**src/rtl/buffer_16x4_pkg.sv**
```systemverilog
// Shared constants and types for the 16x4 word buffer and its fill controller.
package buffer_16x4_pkg;

  localparam int BUF_ROWS = 16;
  localparam int BUF_COLS = 4;
  localparam int BUF_AW   = 6;
  localparam int DATA_W   = 32;
  localparam int MEM_AW   = 16;

  // Buffer address of row 15, column 0: where refill words land.
  localparam logic [5:0] REFILL_BASE     = 6'd60;
  // Last issue index of a full fill (64 words) and of a row refill (4 words).
  localparam logic [5:0] FILL_LAST_IDX   = 6'd63;
  localparam logic [5:0] REFILL_LAST_IDX = 6'd3;

  // Loader FSM state encoding.
  localparam logic [2:0] ST_IDLE_ENC   = 3'd0;
  localparam logic [2:0] ST_FILL_ENC   = 3'd1;
  localparam logic [2:0] ST_READY_ENC  = 3'd2;
  localparam logic [2:0] ST_SHIFT_ENC  = 3'd3;
  localparam logic [2:0] ST_REFILL_ENC = 3'd4;

  typedef enum logic [2:0] {
    ST_IDLE   = ST_IDLE_ENC,
    ST_FILL   = ST_FILL_ENC,
    ST_READY  = ST_READY_ENC,
    ST_SHIFT  = ST_SHIFT_ENC,
    ST_REFILL = ST_REFILL_ENC
  } loader_state_t;

  // Map a refill column (0..3) onto its bottom-row buffer address (60..63).
  function automatic logic [5:0] refill_addr(input logic [1:0] col);
    return REFILL_BASE + {4'd0, col};
  endfunction

endpackage

```
**src/rtl/buffer_16x4_rdpipe.sv**
```systemverilog
// One-stage read-to-write pipe: carries the write strobe and buffer address
// of each memory read forward one cycle so they line up with mem_rdata.
module buffer_16x4_rdpipe #(
  parameter int DATA_W = 32,
  parameter int BUF_AW = 6
) (
  input  logic              clk,
  input  logic              rst,
  input  logic              rd_valid,
  input  logic [BUF_AW-1:0] rd_addr,
  input  logic [DATA_W-1:0] mem_rdata,
  output logic              buf_we,
  output logic [BUF_AW-1:0] buf_address,
  output logic [DATA_W-1:0] buf_data_in
);

  logic              we_r;
  logic [BUF_AW-1:0] addr_r;

  // Delay the read strobe and its target address by one cycle.
  always_ff @(posedge clk or posedge rst) begin
    if (rst) begin
      we_r   <= 1'b0;
      addr_r <= '0;
    end else begin
      we_r   <= rd_valid;
      addr_r <= rd_valid ? rd_addr : '0;
    end
  end

  assign buf_we      = we_r;
  assign buf_address = addr_r;
  // Data passes straight from memory; forced to zero when no write is pending
  // so the port reads 0 under reset and between writes.
  assign buf_data_in = we_r ? mem_rdata : '0;

endmodule

```
**src/rtl/buffer_16x4_loader.sv**
```systemverilog
// Fill controller for the 16x4 word buffer: full 64-word fill on start,
// then one-row advances (shift up + 4-word refill of row 15) on request.
module buffer_16x4_loader #(
  parameter int DATA_W = buffer_16x4_pkg::DATA_W,
  parameter int BUF_AW = buffer_16x4_pkg::BUF_AW,
  parameter int MEM_AW = buffer_16x4_pkg::MEM_AW
) (
  input  logic              clk,
  input  logic              rst,
  input  logic              start,
  input  logic [MEM_AW-1:0] base_addr,
  input  logic              adv_req,
  output logic              adv_ack,
  output logic              buf_ready,
  output logic              busy,
  output logic              mem_rd,
  output logic [MEM_AW-1:0] mem_addr,
  input  logic [DATA_W-1:0] mem_rdata,
  output logic              buf_we,
  output logic [BUF_AW-1:0] buf_address,
  output logic [DATA_W-1:0] buf_data_in,
  output logic              buf_shift_up
);

  import buffer_16x4_pkg::*;

  localparam logic [MEM_AW-1:0] ADDR_ONE = MEM_AW'(1);

  loader_state_t     state_r, state_s;
  logic [MEM_AW-1:0] ptr_r, ptr_s;      // next memory address to read
  logic [5:0]        idx_r, idx_s;      // index of the read issued this cycle
  logic              rd_r, rd_s;
  logic [MEM_AW-1:0] addr_r, addr_s;
  logic              shift_r, shift_s;
  logic              ack_r, ack_s;
  logic              ready_r, ready_s;
  logic              busy_r, busy_s;
  logic [BUF_AW-1:0] waddr_s;           // buffer slot for the read issued this cycle

  // Next-state and next-output logic; every output is registered one cycle later.
  always_comb begin
    state_s = state_r;
    ptr_s   = ptr_r;
    idx_s   = idx_r;
    rd_s    = 1'b0;
    addr_s  = '0;
    shift_s = 1'b0;
    ack_s   = 1'b0;
    ready_s = 1'b0;
    busy_s  = 1'b0;
    case (state_r)
      ST_IDLE: begin
        if (start) begin
          state_s = ST_FILL;
          rd_s    = 1'b1;
          addr_s  = base_addr;
          ptr_s   = base_addr + ADDR_ONE;
          idx_s   = 6'd0;
          busy_s  = 1'b1;
        end else begin
          state_s = ST_IDLE;
        end
      end
      ST_FILL: begin
        busy_s = 1'b1;
        if (rd_r && (idx_r != FILL_LAST_IDX)) begin
          rd_s   = 1'b1;
          addr_s = ptr_r;
          ptr_s  = ptr_r + ADDR_ONE;
          idx_s  = idx_r + 6'd1;
        end else if (rd_r) begin
          // Last read issued; its write lands in the next cycle.
          state_s = ST_FILL;
        end else begin
          state_s = ST_READY;
          busy_s  = 1'b0;
          ready_s = 1'b1;
        end
      end
      ST_READY: begin
        ready_s = 1'b1;
        if (start) begin
          // Restart wins over an advance; adv_req stays pending until after the fill.
          state_s = ST_FILL;
          rd_s    = 1'b1;
          addr_s  = base_addr;
          ptr_s   = base_addr + ADDR_ONE;
          idx_s   = 6'd0;
          busy_s  = 1'b1;
          ready_s = 1'b0;
        end else if (adv_req && !ack_r) begin
          // A request still held during its own ack cycle is the one being acked.
          state_s = ST_SHIFT;
          shift_s = 1'b1;
          busy_s  = 1'b1;
          ready_s = 1'b0;
        end else begin
          state_s = ST_READY;
        end
      end
      ST_SHIFT: begin
        state_s = ST_REFILL;
        busy_s  = 1'b1;
        rd_s    = 1'b1;
        addr_s  = ptr_r;
        ptr_s   = ptr_r + ADDR_ONE;
        idx_s   = 6'd0;
      end
      ST_REFILL: begin
        busy_s = 1'b1;
        if (rd_r && (idx_r != REFILL_LAST_IDX)) begin
          rd_s   = 1'b1;
          addr_s = ptr_r;
          ptr_s  = ptr_r + ADDR_ONE;
          idx_s  = idx_r + 6'd1;
        end else if (rd_r) begin
          state_s = ST_REFILL;
        end else begin
          state_s = ST_READY;
          busy_s  = 1'b0;
          ready_s = 1'b1;
          ack_s   = 1'b1;
        end
      end
      default: begin
        state_s = ST_IDLE;
      end
    endcase
  end

  // Buffer slot for the read in flight: linear index in a fill, bottom row in a refill.
  always_comb begin
    waddr_s = '0;
    if (state_r == ST_REFILL) begin
      waddr_s = BUF_AW'(refill_addr(idx_r[1:0]));
    end else begin
      waddr_s = BUF_AW'(idx_r);
    end
  end

  // State, pointer and output registers.
  always_ff @(posedge clk or posedge rst) begin
    if (rst) begin
      state_r <= ST_IDLE;
      ptr_r   <= '0;
      idx_r   <= 6'd0;
      rd_r    <= 1'b0;
      addr_r  <= '0;
      shift_r <= 1'b0;
      ack_r   <= 1'b0;
      ready_r <= 1'b0;
      busy_r  <= 1'b0;
    end else begin
      state_r <= state_s;
      ptr_r   <= ptr_s;
      idx_r   <= idx_s;
      rd_r    <= rd_s;
      addr_r  <= addr_s;
      shift_r <= shift_s;
      ack_r   <= ack_s;
      ready_r <= ready_s;
      busy_r  <= busy_s;
    end
  end

  buffer_16x4_rdpipe #(
    .DATA_W (DATA_W),
    .BUF_AW (BUF_AW)
  ) u_rdpipe (
    .clk         (clk),
    .rst         (rst),
    .rd_valid    (rd_r),
    .rd_addr     (waddr_s),
    .mem_rdata   (mem_rdata),
    .buf_we      (buf_we),
    .buf_address (buf_address),
    .buf_data_in (buf_data_in)
  );

  assign mem_rd       = rd_r;
  assign mem_addr     = addr_r;
  assign buf_shift_up = shift_r;
  assign adv_ack      = ack_r;
  assign buf_ready    = ready_r;
  assign busy         = busy_r;

endmodule

```
**config.mk**
```make
export PLATFORM = asap7
export DESIGN_NAME = buffer_16x4_loader
export DESIGN_NICKNAME = d
export VERILOG_FILES = /design/src/rtl/buffer_16x4_pkg.sv /design/src/rtl/buffer_16x4_rdpipe.sv /design/src/rtl/buffer_16x4_loader.sv
export SDC_FILE = /design/constraint.sdc
export NUM_CORES = 1
export LEC_CHECK = 0
export ABC_AREA = 1
export BUFFER_PORTS_ARGS = -buffer_cell BUFx2_ASAP7_75t_R
export CORE_MARGIN = 1.5
export CORE_UTILIZATION = 45
export CORNER = TC
export CTS_BUF_LIST = BUFx4_ASAP7_75t_R
export CTS_CLUSTER_SIZE = 24
export DETAILED_ROUTE_END_ITERATION = 12
export MAX_ROUTING_LAYER = M5
export PLACE_DENSITY = 0.82
export REMOVE_ABC_BUFFERS = 1
export SLEW_MARGIN = 40
export SYNTH_ARGS = -nofsm -noshare
export SYNTH_HDL_FRONTEND = slang
export SYNTH_SLANG_ARGS = --single-unit
```
**constraint.sdc**
```tcl
# times in ps, capacitances in fF
create_clock -name clk -period 330 [get_ports clk]
set_input_delay 16.5 -clock clk [delete_from_list [all_inputs] [get_ports clk]]
set_output_delay 16.5 -clock clk [all_outputs]
set_load 1 [all_outputs]
```
Yosys cells after proc, flatten, opt, wreduce, memory -nomap -nowiden. Index checks and enable logic that the tools add are counted.

Bits in registers: 53. Bits of input ports: 52. Output and inout port bits: 60.

Add/subtract/negate cells: 4. Eq/ne operators: 11. Multiplexer cells: 42. Reductions and logical operators: 9.

Operators by type and width (number): $pmux 16 s4 (2); $mux 16 (6); $add 16x1->16 const B (2); $mux 32 (1); $mux 6 (5); $pmux 6 s4 (1); $mux 1 (18); $pmux 3 s5 (1); $mux 3 (3); $ne 2x2->1 const B (4); $add 6x1->6 const B (1); $eq 3x2->1 const B (2); $ne 6x2->1 const B (1); $ne 6x6->1 const B (1); $pmux 1 s5 (1); $add 3x3->4 const A (1); $mux 2 (2); $pmux 1 s4 (1); $reduce_and 4->1 (1); $reduce_bool 4->1 (1); $eq 3x1->1 const B (1); $eq 3x3->1 const B (1); $logic_and 1x1->1 (3); $logic_not 3->1 (1); other kinds (5) (5).

Logic depth before layout (Yosys ltp). Gate-level depths: netlist of the first run.

Depth in word-level cells: 5. Mapped depth: 12. Depth with buffers taken out: 10.

Cells and area by module. Synthesis of the first run repeated with hierarchy kept, for this count alone.

Cell total of the unflattened synthesis: 412. Area, all modules: 54.413 µm².

Modules (own cells, without submodules): buffer_16x4_loader (instances 1, cells an instance 322, area each 44.002 µm²); buffer_16x4_rdpipe (instances 1, cells an instance 90, area each 10.410 µm²).

Least setup slack after synthesis of the first run. OpenSTA, ideal clock, no wires.

Path type: reg2reg. Start: reg idx_r[0]. End: reg idx_r[4]. Library setup time: 28.0 ps. Arrival: 272.1 ps. Required time: 302.0 ps. Slack: 29.8 ps. Stages on the path, launching flop included: 10. Path through: DFFASRHQNx1 -> NOR2x1 -> NAND2x1 -> NOR2x1 -> AO21x1 -> AND3x1 -> BUFx6f -> BUFx3 -> OAI21x1 -> OAI21x1.

Word-level cells in the longest chain between the ends: 4.

Ends and longest elaborated chain: start, declared (RTL line buffer_16x4_loader.sv:31) `logic [5:0] idx_r, idx_s;`; start signal, assigned (RTL line buffer_16x4_loader.sv:156) `idx_r <= idx_s;`; parallel branches: the longest is 4 deep, another holds $add 6x1->6.

Parallel ways; which one is timed is not known. The select of a mux whose other input is x is not followed. A chain may end at the register's enable or synchronous reset.

Worst setup path after layout of the first run.
Start: reg state_r[0]. End: reg ptr_r[11].

Word-level cells in the longest chain between the ends: 4.

Ends and longest elaborated chain: start, declared (RTL line buffer_16x4_loader.sv:29) `loader_state_t state_r, state_s;`; start signal, assigned (RTL line buffer_16x4_loader.sv:154) `state_r <= state_s;`; $eq 3x2->1 / $logic_not 3->1 (equally long branches) (RTL line buffer_16x4_loader.sv:51) `case (state_r)`; $reduce_or 2->1 (no source line); $ne 2x1->1 (no source line) / $reduce_bool 4->1 (equally long branches); $reduce_and 4->1 (no source line); end signal, assigned (RTL line buffer_16x4_loader.sv:155) `ptr_r <= ptr_s;`; end, declared (RTL line buffer_16x4_loader.sv:30) `logic [MEM_AW-1:0] ptr_r, ptr_s;`.

Several ways; a longest one is shown, not always the timed one.

==> flow_metrics.tcl, run 1 <==
set metrics [dict create \
    die_height_um 13.7 \
    place_congestion 0.635 \
    fin_hold_ws_ps 1.37 \
    max_slew_margin_pct 49.3 \
    arrival_ps 377 \
    antenna_left 0 \
    num_rows 39 \
    diodes 0 \
    viasPerCell 5.82 \
    p_leak_nw 52.5 \
    power.total_mw 1.36 \
    cap_violations 0 \
    p_clk_share_pct 7.1 \
    ys_types 34 \
    crit_type "flip-flop to flip-flop" \
    period_needed_ps 334 \
    p_int_uw 735 \
    critPathMaxFanout 7 \
    p_sw_share_pct 46.1 \
    hold_path_class "primary input to async pin" \
    grt_setup_unrepaired "true" \
    multi_input_area_um2 26.7 \
    fmax_mhz 2990 \
    first_iter_violations 57 \
    crit_path_start_kind "flip-flop" \
    yosysWarnings 1 \
    finalSetupViolCount 1 \
    first_pass_iters 3 \
    grt_first_pass_wirelength_um 1830 \
    seq_power_share_pct 23.6 \
    syn2layout_area_growth_pct 36.0 \
    synth-async-reset-ratio_pct 100 \
    power.density_nw_per_um2 19300 \
    finClkSkew_ps 4.38 \
    utilization_pct 62.7 \
    nets 666 \
    synth_flop_cell "DFFASRHQNx1" \
    p_switching_uw 630 \
    irDropWorstVdd_mv 7.09 \
    coreArea_um2 113 \
    path_clk_slew_ps 31 \
    drc 0 \
    post_drt_wl_per_cell_um 1.74 \
    num_io_pins 112 \
    cts_tree "done" \
    drv_slew 0 \
    syn_inst 388 \
    initial_core_util_pct 46.1 \
    comb_power_share_pct 69.3 \
    synthesis.area_um2 51.9 \
    io_buffers 111 \
    violations "negative setup slack" \
    ys_seq_elements 53 \
    track_usage_pct 9.55 \
    die_area_um2 189 \
    h-tree-depth 2 \
    hold_viol_final 0 \
    die_w_um 13.7 \
    ys_seq_area_share_pct 38.7 \
    tns_ps -3.96 \
    fin_ws_ps -3.96 \
    numCtsBuffers 5 \
    fin_crit_sh_pct 101 \
    num_vias 4034 \
    detail_route.wirelength_um 1210 \
    syn_avg_cell_area_um2 0.134 \
    worst_pin_slew_ps 162 \
    crit_required_ps 373 \
    grt_pass1_vias 3756 \
    n_fill_cell 571 \
    hpwlAfterDp_um 883 \
    outcome "finished with violations" \
    grt_max_degree 54 \
    clock_sinks 53 \
    layout-drive-gt1-share_pct 47.2 \
    end_kind "flip-flop" \
    grt-ovfl-total 0 \
    clock_latency_ps 60 \
    cts_buffer_depth 2 \
    cts_root_buf "BUFx4" \
    regArea_um2 20.1 \
]
-- synthesized netlist by cell type (2+ instances only) --
cell type / count / share of area [%]
AND2x2: 47 / 7.9
AND3x1: 7 / 1.2
AO21x1: 15 / 2.5
AO22x1: 14 / 3.5
AOI21x1: 30 / 6.7
BUFx12f: 3 / 1.5
BUFx2: 5 / 0.70
BUFx3: 2 / 0.34
BUFx6f: 4 / 1.1
DFFASRHQNx1: 53 / 39
INVx1: 75 / 6.3
INVx2: 2 / 0.22
NAND2x1: 34 / 5.7
NAND2x2: 11 / 3.1
NAND3x1: 10 / 3.1
NOR2x1: 20 / 3.4
NOR2x2: 6 / 1.7
NOR3x1: 3 / 0.93
OA21x2: 6 / 1.2
OAI21x1: 18 / 4.0
OAI22x1: 3 / 0.84
OR3x1: 2 / 0.34
XNOR2x2: 4 / 1.2
XOR2x2: 4 / 1.2
-- worst paths after layout --
check	startpoint	end	slack, ps	depth (start not counted)
worst min-delay path	rst	ptr_r[15]	1	3
min in group clk	base_addr[15]	mem_addr[15]	10	4
max in group asynchronous	rst	idx_r[3]	286	3
worst max register to register	state_r[0]	ptr_r[11]	-4	12
worst max-delay path	state_r[0]	ptr_r[11]	-4	12
worst min register to register	ptr_r[0]	ptr_r[0]	61	1
-- worst max-delay path: stages (launching register included) --
cell         delay (ps)
DFFASRHQNx1          84
BUFx10               39
BUFx6f               22
AOI21x1              15
INVx2                12
NAND2x2              19
NAND2x2              14
NOR2x2               18
NAND2x2              22
BUFx3                26
NOR3x1               12
OAI21x1              16
NAND2x2              12
-- layout make-up --
class	instances	share of cell area [%]
Multi-Input combinational cell	240	37.8
Sequential cell	53	28.5
Timing Repair Buffer	182	20.9
Inverter	79	5.27
Tie cell	53	3.28
Tap cell	78	3.22
Clock buffer	5	0.723
Clock inverter	3	0.372
-- state kept, by name, indices dropped and copies added, names as in the netlist --
register / flops
mem_rd: 1
state_r: 3
ptr_r: 16
busy: 1
u_rdpipe.buf_address: 6
adv_ack: 1
mem_addr: 16
buf_ready: 1
buf_shift_up: 1
u_rdpipe.buf_we: 1
idx_r: 6
-- cell families (layout without fill, tap and decap cells) --
logic type	count (synthesis)	in the layout	share of synthesized area [%]
AND/OR/NAND/NOR	144	144	28.5
buffers and inverters	94	269	10.8
XOR/XNOR	9	9	2.81
AO/OA/AOI/OAI	87	87	19.1
other	1	53	0.0842
flip-flops	53	53	38.7
-- what timing repair did --
| action | 4_1_cts | 5_1_grt |
|---|---|---|
| gates resized for setup | 2 | 18 |
| gates cloned | 0 | 2 |
| setup endpoints to repair | 1 | 7 |
| endpoints found under the hold margin | 72 | 1 |
| setup buffers | 13 | 12 |
| hold buffers | 32 | 1 |
| pin swaps | 0 | 13 |
-- power by group through the flow --
stage	clock network (mW)	logic [mW]	registers [mW]
after floorplan	0	0.605	0.361
after global placement	0	0.814	0.326
after detailed placement	0	0.826	0.327
after CTS	0.0984	0.882	0.321
after global routing	0.104	0.991	0.327
final	0.0964	0.946	0.323
-- layer usage --
metal,up-vias,GRT usage (%),routed length [um]
M3,256,14.5,599
M7,-,-,0
M4,46,2.64,126
M5,0,2.39,46
M2,2141,16.4,435
M1,1591,-,-
M6,0,-,0
-- through the flow --
| step | setup WS (ps) | std cells | cell area, um^2 |
|---|---|---|---|
| CTS | 0.289 | 678 | 68.5 |
| global placement | 0.0168 | 625 | 63.7 |
| detailed placement | -3.73 | 625 | 63.7 |
| floorplan | -244 | 425 | 52.2 |
| finish | -3.96 | 693 | 70.6 |
| global route | -12.2 | 693 | 70.6 |
-- cells in the final DEF (no fill, tap or decap), types with 4 or more instances in the layout --
master	count
AND2x2	47
AND3x1	6
AO21x1	15
AO22x1	14
AOI21x1	30
BUFx2	144
BUFx3	23
BUFx4	6
BUFx6f	9
DFFASRHQNx1	53
INVx1	67
INVx2	9
INVx3	4
NAND2x1	32
NAND2x2	13
NAND3x1	8
NOR2x1	19
NOR2x2	7
OA21x2	6
OAI21x1	18
TIEHIx1	53
XNOR2x2	4
XOR2x2	4
No activity file was read; power rests on OpenSTA's default activity.
==> inputs of run 2 (changes only) <==
--- a/config.mk
+++ b/config.mk
@@ -16,7 +16,10 @@
 export MAX_ROUTING_LAYER = M5
 export PLACE_DENSITY = 0.82
 export REMOVE_ABC_BUFFERS = 1
+export SKIP_LAST_GASP = 1
 export SLEW_MARGIN = 40
 export SYNTH_ARGS = -nofsm -noshare
 export SYNTH_HDL_FRONTEND = slang
+export SYNTH_HIERARCHICAL = 1
+export SYNTH_MINIMUM_KEEP_SIZE = 0
 export SYNTH_SLANG_ARGS = --single-unit
==> run 2 against run 1 <==
The flow now finishes without violations. Critical path type unchanged. Critical endpoint is now ptr_r[8]. Die area is 3.7% higher. Clock power is 2% lower. Setup slack better by 8.7 ps. Register-to-register slack better by 9 ps.
==> flow_metrics.tcl, run 2 <==
set metrics [dict create \
    outcome "completed" \
    syn2layout_area_growth_pct 30.7 \
    h-tree-depth 2 \
    ys_seq_area_share_pct 36.9 \
    final_common_cell "BUFx2" \
    syn_inst 412 \
    fmax_mhz 3070 \
    grt_first_pass_wirelength_um 1880 \
    p_sw_share_pct 46.3 \
    first_iter_violations 99 \
    netlist_top_cells_count "98 x INVx1, 53 x DFFASRHQNx1, 34 x AOI21x1, 34 x NOR2x2, 33 x NAND2x1" \
    path_delay_family "simple AND/OR/NAND/NOR gates" \
    period_needed_ps 325 \
    grt_pass1_vias 3917 \
    slowest_stage "DFFASRHQNx1" \
    track_usage_pct 9.41 \
    fin_ws_ps 4.73 \
    hold_path_class "primary input to flip-flop" \
    p_leak_nw 50.9 \
    clock_latency_ps 60 \
    cts_root_buf "BUFx4" \
    finalSetupViolCount 0 \
    p_clk_share_pct 7.2 \
    antenna_left 0 \
    irDropWorstVdd_mv 8.58 \
    critPathMaxFanout 13 \
    synth_flop_cell "DFFASRHQNx1" \
    drv_slew 0 \
    finClkSkew_ps 4.86 \
    synth_top_cell_by_area "DFFASRHQNx1" \
    cts_buffer_depth 2 \
    num_rows 40 \
    fin_hold_ws_ps 3.94 \
    layout-drive-gt1-share_pct 44.6 \
    end_kind "flip-flop" \
    coreArea_um2 118 \
    post_drt_wl_per_cell_um 1.68 \
    die_area_um2 196 \
    cap_violations 0 \
    cts_tree "done" \
    max_slew_margin_pct 64.5 \
    drc 0 \
    post_dp_cell_area_um2 67.0 \
    power.density_nw_per_um2 18600 \
    hpwlAfterDp_um 968 \
    die_height_um 14.0 \
    path_cells "BUFx6f, NAND3x1, NAND2x1, NAND2x1, NOR2x2, NAND3x1, XNOR2x1, AO21x2" \
    worst_pin_slew_ps 113 \
    wl_m3_um 545 \
    clock_sinks 53 \
    p_switching_uw 611 \
    io_buffers 111 \
    ys_seq_elements 53 \
    fin_crit_sh_pct 98.6 \
    place_congestion 0.608 \
    yosysTopAreaCellShare_pct 36.9 \
    comb_power_share_pct 68.5 \
    nets 683 \
    m4_length_um 161 \
    path_clk_slew_ps 29 \
    synth-async-reset-ratio_pct 100 \
    arrival_ps 370 \
    p_int_uw 708 \
    num_io_pins 112 \
    hold_viol_final 0 \
    critical_path.max_stage_delay_ps 83 \
    synthesis.area_um2 54.4 \
    grt_max_degree 34 \
    initial_core_util_pct 46.0 \
    synth_most_common_cell "INVx1" \
    dp_cells 661 \
    die_w_um 14.0 \
    yosysWarnings 33 \
    synth_area_leaders "DFFASRHQNx1 37%, NOR2x2 9.1%, INVx1 7.9%" \
    numCtsBuffers 5 \
    diodes 0 \
    crit_required_ps 375 \
    grt-ovfl-total 0 \
    first_pass_iters 4 \
    num_vias 4147 \
    final_cell_area_um2 71.1 \
    final_cells 712 \
    dp_worst_setup_slack_ps 1.83 \
    ys_types 34 \
    wl_m2_um 458 \
    mostFrequentLayoutCells "147 x BUFx2, 97 x INVx1, 53 x DFFASRHQNx1, 53 x TIEHIx1" \
    viasPerCell 5.82 \
    ff2ff_setup_slack_ps 5 \
    crit_type "flip-flop to flip-flop" \
    seq_power_share_pct 24.3 \
    detail_route.wirelength_um 1190 \
    syn_avg_cell_area_um2 0.132 \
    crit_path_start_kind "flip-flop" \
    critPathBufInv 1 \
    grt_setup_unrepaired "true" \
]
-- run 2: cell count changes after synthesis, sizes merged, moves of 3 or more --
cell	before	now
AO21	15	19
INV	79	106
OAI22	3	0
AO22	14	2
NAND2	45	38
NAND3	11	7
AOI21	30	34
AO32	0	15
NOR2	26	55
BUF	15	18
AND3	8	5
OAI21	18	10
AND2	48	22
-- run 2: layout make-up --
cell class / instances / area [um^2]
clock buffer: 6 / 0.612
clock inverter: 2 / 0.131
fill: 585 / 47.3
inverter: 106 / 4.83
multi-input combinational: 233 / 26.6
sequential: 53 / 20.1
tap: 80 / 2.33
tie: 53 / 2.32
timing repair buffer: 179 / 14.2
-- run 2: worst paths after layout --
| path | from | to | cells after the start |
|---|---|---|---|
| min in group asynchronous | rst | u_rdpipe/buf_address[5] | 5 |
| worst min register to register | ptr_r[0] | ptr_r[0] | 1 |
| worst max register to register | state_r[0] | ptr_r[8] | 8 |
| worst max-delay path | state_r[0] | ptr_r[8] | 8 |
| max in group asynchronous | rst | idx_r[0] | 6 |
| worst min-delay path | base_addr[4] | mem_addr[4] | 3 |
-- run 2: timing repair --
action | CTS | global route
setup endpoints to repair | 0 | 16
hold buffers | 33 | 3
setup buffers | 0 | 7
resized for setup | 0 | 4
endpoints found under the hold margin | 44 | 3
-- run 2: worst register-to-register path, stage delays in order (launching register included) --
cell and delay [ps]:
DFFASRHQNx1 83, BUFx6f 37, NAND3x1 31, NAND2x1 20
NAND2x1 22, NOR2x2 25, NAND3x1 39, XNOR2x1 31
AO21x2 23
-- run 2: cells by family (layout without fill, tap and decap cells) --
group	after synthesis	after routing	share of synthesized area (%)
buffers and inverters	124	293	14.0
AO/OA/AOI/OAI	87	87	18.1
AND/OR/NAND/NOR	136	136	27.8
XOR/XNOR	10	10	2.97
flip-flops	53	53	36.9
other	2	53	0.161
-- run 2: per-layer routing --
layer	GRT usage, %	up-vias	share of wire (%)
M1	-	1634	-
M2	17.8	2180	38
M3	13.8	296	46
M4	2.17	37	13
M5	1.57	0	2.3
M6	-	0	0
M7	-	-	0
-- run 2: power groups by stage --
stage               Clock (mW)  Sequential (mW)  Combinational, mW
global placement             0            0.327              0.865
detailed placement           0            0.327              0.878
floorplan                    0            0.389              0.601
finish                  0.0947            0.321              0.903
global route             0.101            0.326              0.947
CTS                     0.0959            0.321              0.887
-- run 2: metrics by stage --
stage          util [%]  TNS (ps)  total power [mW]
3_3_place_gp       56.2         0              1.19
4_1_cts            59.2         0              1.30
5_1_grt            60.1     -5.64              1.37
6_report           60.1         0              1.32
3_5_place_dp       56.6         0              1.21
2_1_floorplan         -     -3245             0.990
==> inputs of run 3 (changes only) <==
==> constraint.sdc (replaced) <==
# times in ps, capacitances in fF
create_clock -name clk -period 370 [get_ports clk]
set_input_delay 18.5 -clock clk [delete_from_list [all_inputs] [get_ports clk]]
set_output_delay 18.5 -clock clk [all_outputs]
set_load 1 [all_outputs]
==> run 3 against run 2 <==
Via count decreased by 2.7%. Sequential cell count unchanged. Largest cell class unchanged. Design area is 3.2% lower. Non-clock buffer count is 22 lower. Maximum frequency fell by 7.0%. Count of clock-buffer cells in the layout down 1. Highest routed layer unchanged. Setup slack improved by 15 ps. Hold slack got worse by 1.7 ps. Final cell count decreased by 3.1%. Clock skew shrank 0.24 ps. Critical endpoint is now idx_r[0]. Wire length decreased by 2.8%.
==> flow_metrics.tcl, run 3 (synthesized netlist as in run 2, its figures left out) <==
set metrics [dict create \
    outcome "completed" \
    critPathMaxFanout 16 \
    io_buffers 111 \
    grt_pass1_vias 3842 \
    initial_core_util_pct 46.0 \
    finalSetupViolCount 0 \
    drc 0 \
    grt-ovfl-total 0 \
    wl_m3_um 515 \
    worst_pin_slew_ps 115 \
    fin_hold_ws_ps 2.29 \
    tns_ps 0 \
    grt_first_pass_wirelength_um 1870 \
    first_iter_violations 74 \
    num_io_pins 112 \
    diodes 0 \
    irDropWorstVdd_mv 8.47 \
    nets 661 \
    coreArea_um2 118 \
    path_clk_slew_ps 30 \
    grt_max_degree 34 \
    num_vias 4034 \
    n_fill_cell 595 \
    end_kind "flip-flop" \
    die_w_um 14.0 \
    crit_type "flip-flop to flip-flop" \
    grt_setup_unrepaired "false" \
    cap_violations 0 \
    hp-start "base_addr[1]" \
    drv_slew 0 \
    cts_root_buf "BUFx4" \
    r2r-start "state_r[0]" \
    clock_latency_ps 61 \
    syn2layout_area_growth_pct 26.6 \
    h-tree-depth 2 \
    place_congestion 0.593 \
    die_height_um 14.0 \
    numCtsBuffers 5 \
    cts_buffer_depth 2 \
    p_leak_nw 47.2 \
    cts_tree "done" \
    crit_required_ps 414 \
    wl_m2_um 474 \
    finClkSkew_ps 4.62 \
    period_needed_ps 350 \
    arrival_ps 394 \
    layout-drive-gt1-share_pct 42.6 \
    detail_route.wirelength_um 1160 \
    fin_crit_sh_pct 94.6 \
    fmax_mhz 2860 \
    clock_sinks 53 \
    mostFrequentLayoutCells "145 x BUFx2, 97 x INVx1, 53 x DFFASRHQNx1, 53 x TIEHIx1" \
    post_drt_wl_per_cell_um 1.68 \
    power.density_nw_per_um2 16300 \
    track_usage_pct 9.40 \
    hold_path_class "primary input to flip-flop" \
    first_pass_iters 4 \
    utilization_pct 58.2 \
    antenna_left 0 \
    hpwlAfterDp_um 914 \
    crit_path_start_kind "flip-flop" \
    viasPerCell 5.85 \
    hold_viol_final 0 \
    startpoint "state_r[0]" \
    final_common_cell "BUFx2" \
    max_slew_margin_pct 64.1 \
    m4_length_um 133 \
    die_area_um2 196 \
    num_rows 40 \
]
run 3: cell types whose count changed in the layout (fill, tap and decap cells not counted), sizes merged:
cell / delta
BUF: -23
INV: +1
run 3: layout make-up:
type,count,area [um^2],share of cell area [%]
clock buffers,5,0.510,0.741
tie cells,53,2.32,3.37
flip-flops and latches,53,20.1,29.2
multi-input cells,233,26.6,38.6
well taps,80,2.33,3.39
repair buffers,157,12.0,17.4
inverters,106,4.80,6.97
clock inverters,3,0.204,0.296
run 3: worst max-delay path, stage by stage (launching register included):
cell	delay [ps]
DFFASRHQNx1	87
BUFx6f	41
AND3x4	36
AND2x4	21
AOI21x1	17
NAND2x2	14
NOR2x2	32
INVx3	38
NAND2x1	20
OA21x2	24
run 3: through the flow:
step | power [mW] | cells | instance area, um^2 | setup slack (ps)
floorplan | 0.883 | 445 | 53.8 | -76.8
global placement | 1.03 | 646 | 65.3 | 27.7
detailed placement | 1.04 | 648 | 65.6 | 18.3
CTS | 1.13 | 688 | 68.7 | 19.2
global route | 1.17 | 690 | 68.9 | 6.59
finish | 1.12 | 690 | 68.9 | 20.2
run 3: path summary, 6_finish.rpt:
| check | to | slack [ps] | cells after the start |
|---|---|---|---|
| max | idx_r[0] | 20 | 9 |
| min reg2reg | ptr_r[0] | 60 | 1 |
| min in group asynchronous | u_rdpipe/buf_address[4] | 9 | 5 |
| min | mem_addr[1] | 2 | 3 |
| max reg2reg | idx_r[0] | 20 | 9 |
| max in group asynchronous | mem_addr[6] | 250 | 7 |
run 3: power breakdown:
group	internal (mW)	leakage [nW]	switching, mW
registers	0.245	8.51	0.0437
logic	0.317	37.9	0.435
clock network	0.0277	0.801	0.0551
total	0.589	47.2	0.534
run 3: timing repair:
action | in CTS | in global routing
resized for setup | 0 | 1
setup buffers | 0 | 0
hold buffers | 32 | 2
setup endpoints to repair | 0 | 2
hold endpoints to repair | 41 | 2
run 3: layer usage:
| layer | track usage (%) | part of all wire [%] | vias up |
|---|---|---|---|
| M5 | 1.80 | 3.3 | 0 |
| M1 | - | - | 1591 |
| M7 | - | 0 | - |
| M3 | 13.4 | 44 | 272 |
| M4 | 1.91 | 11 | 30 |
| M2 | 18.3 | 41 | 2141 |
| M6 | - | 0 | 0 |
